[src/rtl/sar_adc_ctrl.sv]
// Successive-approximation ADC controller: drives trial codes to an external
// R2R DAC and resolves one bit per SETTLE+1 cycles from a synchronized comparator.
module sar_adc_ctrl #(
  parameter int WIDTH  = 8,
  parameter int SETTLE = 4
) (
  input  logic             clk,
  input  logic             rst,
  input  logic             start,
  input  logic             abort,
  input  logic             cmp_in,
  output logic [WIDTH-1:0] dac_out,
  output logic [WIDTH-1:0] result,
  output logic             busy,
  output logic             done
);

  localparam int         IW          = (WIDTH > 1) ? $clog2(WIDTH) : 1;
  localparam logic [3:0] SETTLE_LOAD = 4'(SETTLE - 1);
  localparam logic [IW-1:0] TOP_IDX  = IW'(WIDTH - 1);

  typedef enum logic [1:0] {
    S_IDLE   = 2'd0,
    S_SETTLE = 2'd1,
    S_DECIDE = 2'd2,
    S_DONE   = 2'd3
  } state_t;

  state_t            state_r, state_s;
  logic              cmp_meta_r, cmp_sync_r;
  logic [3:0]        cnt_r, cnt_s;
  logic [IW-1:0]     idx_r, idx_s;
  logic [WIDTH-1:0]  dac_r, dac_s;
  logic [WIDTH-1:0]  result_r, result_s;
  logic              busy_r, busy_s;
  logic              done_r, done_s;

  assign dac_out = dac_r;
  assign result  = result_r;
  assign busy    = busy_r;
  assign done    = done_r;

  // Two-flop synchronizer for the asynchronous comparator output.
  always_ff @(posedge clk or posedge rst) begin
    if (rst) begin
      cmp_meta_r <= 1'b0;
      cmp_sync_r <= 1'b0;
    end else begin
      cmp_meta_r <= cmp_in;
      cmp_sync_r <= cmp_meta_r;
    end
  end

  // State, datapath and registered status outputs.
  always_ff @(posedge clk or posedge rst) begin
    if (rst) begin
      state_r  <= S_IDLE;
      cnt_r    <= 4'd0;
      idx_r    <= '0;
      dac_r    <= '0;
      result_r <= '0;
      busy_r   <= 1'b0;
      done_r   <= 1'b0;
    end else begin
      state_r  <= state_s;
      cnt_r    <= cnt_s;
      idx_r    <= idx_s;
      dac_r    <= dac_s;
      result_r <= result_s;
      busy_r   <= busy_s;
      done_r   <= done_s;
    end
  end

  // Next-state and datapath decode; abort takes priority over the bit decision.
  always_comb begin
    state_s  = state_r;
    cnt_s    = cnt_r;
    idx_s    = idx_r;
    dac_s    = dac_r;
    result_s = result_r;
    case (state_r)
      S_IDLE: begin
        dac_s = '0;
        if (start && !abort) begin
          state_s        = S_SETTLE;
          idx_s          = TOP_IDX;
          dac_s[TOP_IDX] = 1'b1;
          cnt_s          = SETTLE_LOAD;
        end else begin
          state_s = S_IDLE;
        end
      end
      S_SETTLE: begin
        if (abort) begin
          state_s = S_IDLE;
          dac_s   = '0;
        end else if (cnt_r == 4'd0) begin
          state_s = S_DECIDE;
        end else begin
          cnt_s = cnt_r - 4'd1;
        end
      end
      S_DECIDE: begin
        if (abort) begin
          state_s = S_IDLE;
          dac_s   = '0;
        end else begin
          dac_s[idx_r] = cmp_sync_r;
          if (idx_r != '0) begin
            dac_s[idx_r - 1'b1] = 1'b1;
            idx_s               = idx_r - 1'b1;
            cnt_s               = SETTLE_LOAD;
            state_s             = S_SETTLE;
          end else begin
            result_s = dac_s;
            state_s  = S_DONE;
          end
        end
      end
      S_DONE: begin
        state_s = S_IDLE;
        dac_s   = '0;
      end
      default: begin
        state_s = S_IDLE;
        dac_s   = '0;
      end
    endcase
  end

  // Status flags are registered from the next state so they align with it.
  always_comb begin
    busy_s = 1'b0;
    done_s = 1'b0;
    case (state_s)
      S_SETTLE: busy_s = 1'b1;
      S_DECIDE: busy_s = 1'b1;
      S_DONE:   done_s = 1'b1;
      default: begin
        busy_s = 1'b0;
        done_s = 1'b0;
      end
    endcase
  end

endmodule

[config.mk]
export PLATFORM = ihp-sg13g2
export DESIGN_NAME = sar_adc_ctrl
export DESIGN_NICKNAME = d
export VERILOG_FILES = /design/src/rtl/sar_adc_ctrl.sv
export SDC_FILE = /design/constraint.sdc
export NUM_CORES = 1
export LEC_CHECK = 0
export ABC_CLOCK_PERIOD_IN_PS = 1200
export BUFFER_PORTS_ARGS = -buffer_cell sg13g2_buf_2
export CAP_MARGIN = 20
export CORE_ASPECT_RATIO = 1.2
export CORE_MARGIN = 25
export CORE_UTILIZATION = 56
export DETAILED_ROUTE_END_ITERATION = 10
export HOLD_SLACK_MARGIN = 0.15
export PLACE_DENSITY = 0.88
export SLEW_MARGIN = 10
export SYNTH_ARGS = -nofsm -noshare
export SYNTH_HDL_FRONTEND = slang
export SYNTH_SLANG_ARGS = --single-unit
[constraint.sdc]
create_clock -name clk -period 1.2 [get_ports clk]
set_input_delay 0.3 -clock clk [delete_from_list [all_inputs] [get_ports clk]]
set_output_delay 0.3 -clock clk [all_outputs]
set_load 0.02 [all_outputs]
==> results of run 1 <==
[routing by layer]
layer   part of all wire  up-vias
Metal4             0.071        0
Metal5                 0        -
Metal1                 -      629
Metal3              0.38       59
Metal2              0.55      563
[logic make-up after synthesis]
| kind of cell | count (synthesis) | share of synthesized area |
|---|---|---|
| muxes | 8 | 0.0559 |
| buffers and inverters | 20 | 0.0566 |
| AOI/OAI and AO/OA | 39 | 0.147 |
| DFF | 29 | 0.547 |
| and+or+nand+nor | 55 | 0.193 |
[state kept, by name, summed over array words and instances (netlist names)]
register and flops:
cnt_r 4, busy 1, dac_out 8, state_r 2, done 1, cmp_meta_r 1
cmp_sync_r 1, idx_r 3, result 8
[metrics by stage]
step                total power, mW  hold slack [ns]  setup WS, ns
detailed placement             1.93            0.184         0.121
global route                   2.55            0.153        0.0745
CTS                            2.44            0.162         0.179
finish                         2.43            0.173         0.167
floorplan                      1.81            0.184         0.192
global placement               1.90            0.185         0.149
[cell usage in the layout (no fill, tap or decap), drive strengths merged]
| master | instances |
|---|---|
| nor2b | 5 |
| a21o | 5 |
| dfrbpq | 29 |
| nand2b | 6 |
| buf | 48 |
| inv | 15 |
| mux2 | 8 |
| a22oi | 3 |
| and3 | 4 |
| a21oi | 9 |
| or2 | 3 |
| nand3b | 1 |
| nor3 | 4 |
| nor2 | 8 |
| nand3 | 6 |
| or3 | 1 |
| a221oi | 1 |
| nor4 | 4 |
| o21ai | 21 |
| nand2 | 10 |
| and2 | 3 |
[worst paths after layout]
path	to	slack (ns)	cells past startpoint
setup / recovery	dac_out[0]	0.17	4
hold / removal	cmp_meta_r	0.17	1
setup reg to reg	dac_out[0]	0.17	4
hold reg to reg	cmp_sync_r	0.19	0
max in group asynchronous	result[1]	0.53	3
min in group asynchronous	cnt_r[2]	0.42	2
[power by group through the flow]
stage | clock, mW | combinational, mW | sequential [mW]
final | 0.512 | 0.426 | 1.50
after global routing | 0.562 | 0.479 | 1.51
after CTS | 0.522 | 0.425 | 1.49
after detailed placement | 0 | 0.419 | 1.51
after global placement | 0 | 0.396 | 1.50
after floorplan | 0 | 0.341 | 1.47
[cell type report]
class / instances / share of cell area
flip-flops and latches: 29 / 0.475
repair buffers: 39 / 0.109
inverters: 12 / 0.0218
multi-input cells: 102 / 0.345
clock inverters: 3 / 0.00546
clock buffers: 9 / 0.0437
==> metrics.txt, run 1 <==
number of synthesized register bits 29; post-synth top area cell dfrbpq_1; worst stage delay on the critical path approximately 0.28 ns; vias per cell about 6.4; GR Util Metal2 0.144; antenna violations before repair 0; routability cong. 0.505; Initial Util 0.589; Fill cells 219; pins over their fanout limit 0; hold wc startpoint cmp_in; sequential fraction of the synthesis area 0.547; GR Overflow Total 0; NetSw 560 uW; count leader, synth dfrbpq_1; Worst Hold Class in2reg; vias in the first global route between 1000 and 1500; Clock transition at path regs approximately 0.040 ns; non-filler cells in the finished layout 194; DR WL Metal3 roughly 1900 um; Max Buffers Root-to-Sink 2; wire length on Metal4 ~350 um; pin count of the biggest net entering global routing 9; Unique masters post-synth 24; RSZ-0062 raised after global routing no; WS Path Type reg2reg; CTS buffer count 9; largest cells by area after synthesis dfrbpq_1 (55%), o21ai_1 (7.3%), mux2_1 (5.6%); Metal2 wire length 2650 um; Core ar. between 4000 and 5000 um^2; post-CTS setup repair buffer count 0; Ports 23; Final ANT Viol Nets 0; Final Net Count a little under 200; top_reg_cell synth dfrbpq_1; crit path from state_r[0]; clk root buf buf_4; Mapped Nets around 160; CTS H-tree lvls 3; actual slew at the worst max-slew pin 0.241 ns; list of most frequent post-synthesis cells dfrbpq_1 (29), o21ai_1 (21), inv_1 (12); Reg area about 1400 um^2; drt drc 0; die width 112 um; WP buf/inv 0; Max-slew headroom 0.904; CP startpoint kind flip-flop; layout cell share with drive strength beyond 1 0.180; RR Startpoint state_r[0]; routing usage on Metal3 0.0694; combinational share of power 0.175; I/O Buffers 22; CP max stage cell dfrbpq_1; post-route setup TNS 0 ns; cell area after placement 2840 um^2; worst-path fanout max 8; Slew Viols, Final 0; Total Routed Length 4860 um; Design Area, Final 2990 um^2; CP endpoint kind flip-flop; status finished clean; final setup fails 0; Clock Latency Late Sink between 0.2 and 0.25 ns; area fraction of the dominant cell type after synthesis 0.547; Top Usage Layer GRT Metal2; Post-DP HPWL about 3900 um; Total GRT Usage 0.0514; first-pass GRT wire length 7630 um; initial DRC count around 130; cell-internal power about 1.9 mW; TritonCTS clock tree built; Core Util, Final 0.678; Worst EP arrival 1.11 ns; max cap viols 0; routed len/inst 25.0 um; final critical-path share of the clock period 0.861; First-pass DRT Iterations 4; ANT cells 0; placed cell count 182; post_cts resized 0; GR Util Metal4 0.00101; clock power share 0.210; Fmax achieved just under 1 GHz; worst endpoint required time approximately 1.3 ns; FP Rows 19; Die ar. around 14000 um^2; sequential share of power 0.615; Avg Cell Area, Syn between 15 and 20 um^2; # Taps 0; height of the die about 120 um; pwr/cell area a little over 800 nW/um^2; Mapped Cells 151; Syn. warnings 1; final worst path period need 1.03 ns; clock sink count 29; hold-fix buffers at CTS 0; maximum VDD drop 0.00891 V; Cell Chain, Critical Path nand2b_1 -> nor2_1 -> a22oi_1 -> o21ai_1; Via Count 1251; area of the multi-input gates slightly above 1000 um^2; skew final 0.00657 ns; LEAKAGE 105 nW; Fin. Hold Viols 0; delay-heaviest family, CP simple AND/OR/NAND/NOR gates; switching share of total power 0.230; mapped cell area 2600 um^2; post-synthesis to final-layout area growth 15.1%
No activity file was read; power rests on OpenSTA's default activity.
==> run 2, diff against run 1 <==
--- a/config.mk
+++ b/config.mk
@@ -8,12 +8,11 @@
 export ABC_CLOCK_PERIOD_IN_PS = 1200
 export BUFFER_PORTS_ARGS = -buffer_cell sg13g2_buf_2
 export CAP_MARGIN = 20
-export CORE_ASPECT_RATIO = 1.2
 export CORE_MARGIN = 25
 export CORE_UTILIZATION = 56
 export DETAILED_ROUTE_END_ITERATION = 10
 export HOLD_SLACK_MARGIN = 0.15
-export PLACE_DENSITY = 0.88
+export PLACE_DENSITY_LB_ADDON = 0.2
 export SLEW_MARGIN = 10
 export SYNTH_ARGS = -nofsm -noshare
 export SYNTH_HDL_FRONTEND = slang
==> run 2 against run 1 <==
Compared with the run above: maximum frequency down 3.5%; clock skew up 0.0084 ns; first-iteration DRC count is 43% lower; register-to-register slack lost 0.04 ns; power shrank 6.1%; clock-buffer cell count did not move; critical path type unchanged; critical path depth rose by 1; final cell count decreased by 0.52%; routed wire length down 5.4%; critical endpoint is now dac_out[6].
==> metrics.txt, run 2 (synthesis results as in run 1) <==
pin count of the biggest net entering global routing 9 (unchanged); RSZ-0062 raised after global routing no; CP max stage cell dfrbpq_1; LEAKAGE 97.0 nW (-7.2%); max cap viols 0 (unchanged); initial DRC count 76 (-43%); Initial Util 0.602 (+0.0129); CP most frequent cell nand2b_1; pwr/cell area 776 nW/um^2 (-4.7%); Worst Hold Class reg2reg; Worst EP arrival 1.20 ns (+0.09 ns); height of the die 118 um (-5.2%); Ports 23 (unchanged); CP startpoint kind flip-flop; WS Path Type reg2reg; Total Routed Length 4590 um (-5.4%); final worst path period need 1.07 ns (+0.0375 ns); First-pass DRT Iterations 4 (unchanged); Fmax achieved 0.934 GHz (-3.5%); Post-DP HPWL 3480 um (-9.8%); final critical-path share of the clock period 0.892 (+0.0312); final setup fails 0 (unchanged); # Taps 0 (unchanged); post-synthesis to final-layout area growth 13.3%; ANT cells 0 (unchanged); drt drc 0 (unchanged); delay-heaviest family, CP simple AND/OR/NAND/NOR gates; worst endpoint required time 1.33 ns (+0.05 ns); Fill cells 228 (+4.1%); Fin. Hold Viols 0 (unchanged); pins over their fanout limit 0 (unchanged); routability cong. 0.506 (+0.14%); Final Net Count 197 (-0.51%); commonest non-fill, non-tap cell in the layout buf_2; post-route setup slack 0.130 ns (-0.0375 ns); clock sink count 29 (unchanged); actual slew at the worst max-slew pin 0.211 ns (-0.0298 ns); Total GRT Usage 0.0482 (-0.00322); most frequent cells in the layout buf_2 (32), dfrbpq_1 (29), o21ai_1 (21); CTS H-tree lvls 3 (unchanged); Via Count 1219 (-2.6%); Core Util, Final 0.682 (+0.00430); worst-path fanout max 6 (-2); CP endpoint kind flip-flop; Max Buffers Root-to-Sink 2 (unchanged); GR Overflow Total 0 (unchanged); Cell Chain, Critical Path buf_1 -> nand2b_1 -> nand2b_1 -> o21ai_1 -> a21o_1; worst slack, placed 0.0958 ns (-0.0248 ns); clk root buf buf_2; CTS buffer count 9 (unchanged); FP Rows 17 (-2); WP buf/inv 1 (+1); vias per cell 6.32 (-2.1%); first-pass GRT wire length 7320 um (-4.1%); Core ar. 4320 um^2 (-2.1%); maximum VDD drop 0.00537 V (-40%); Clock transition at path regs 0.06 ns (+0.02 ns); I/O Buffers 22 (unchanged); Final ANT Viol Nets 0 (unchanged); Die ar. 14000 um^2 (-0.20%); status finished clean; vias in the first global route 1218 (+4.5%); post-route setup TNS 0 ns (unchanged); Slew Viols, Final 0 (unchanged); TritonCTS clock tree built; layout cell share with drive strength beyond 1 0.181 (+0.000935); worst stage delay on the critical path 0.24 ns (-0.04 ns); Clock Latency Late Sink 0.24 ns (+0.02 ns); routed len/inst 23.8 um (-4.9%); die width 118 um (+5.3%); antenna violations before repair 0 (unchanged); Max-slew headroom 0.916 (+0.0119); skew final 0.0150 ns (+0.00841 ns)
## run 2: path summary, 6_finish.rpt
kind | depth (start not counted) | startpoint | slack, ns | to
min in group asynchronous | 2 | rst | 0.41 | cmp_sync_r
worst min register to register | 0 | cmp_meta_r | 0.19 | cmp_sync_r
worst max register to register | 5 | state_r[1] | 0.13 | dac_out[6]
max in group asynchronous | 3 | rst | 0.50 | result[3]
worst max-delay path | 5 | state_r[1] | 0.13 | dac_out[6]
worst min-delay path | 0 | cmp_meta_r | 0.19 | cmp_sync_r
## run 2: report_power, final
group	internal (mW)	switching [mW]	total [mW]
logic	0.175	0.243	0.418
clock network	0.154	0.227	0.381
registers	1.41	0.0769	1.49
## run 2: area by class of cell
type	count	area, um^2	area share
clock buffers	9	81.6	0.0277
multi-input cells	102	1030	0.351
flip-flops and latches	29	1420	0.482
inverters	12	65.3	0.0222
clock inverters	3	16.3	0.00555
repair buffers	38	327	0.111
## run 2: what timing repair did
action	in CTS	in global routing
hold buffers	1	0
endpoints found under the hold margin	1	0
resized for setup	0	1
setup buffers	0	0
endpoints found under the setup margin	0	1
## run 2: metal layers
layer	global-route usage	vias up	wire [um]
Metal3	0.0848	44	2260
Metal4	0	0	156
Metal1	-	624	-
Metal2	0.110	551	2180
Metal5	0	-	0
## run 2: metrics by stage
step	area (um^2)	hold slack, ns	power (mW)	instances
2_1_floorplan	2600	0.184	1.81	151
3_3_place_gp	2830	0.187	1.89	180
3_5_place_dp	2830	0.189	1.91	180
4_1_cts	2940	0.197	2.28	193
5_1_grt	2940	0.202	2.39	193
6_report	2940	0.188	2.28	193
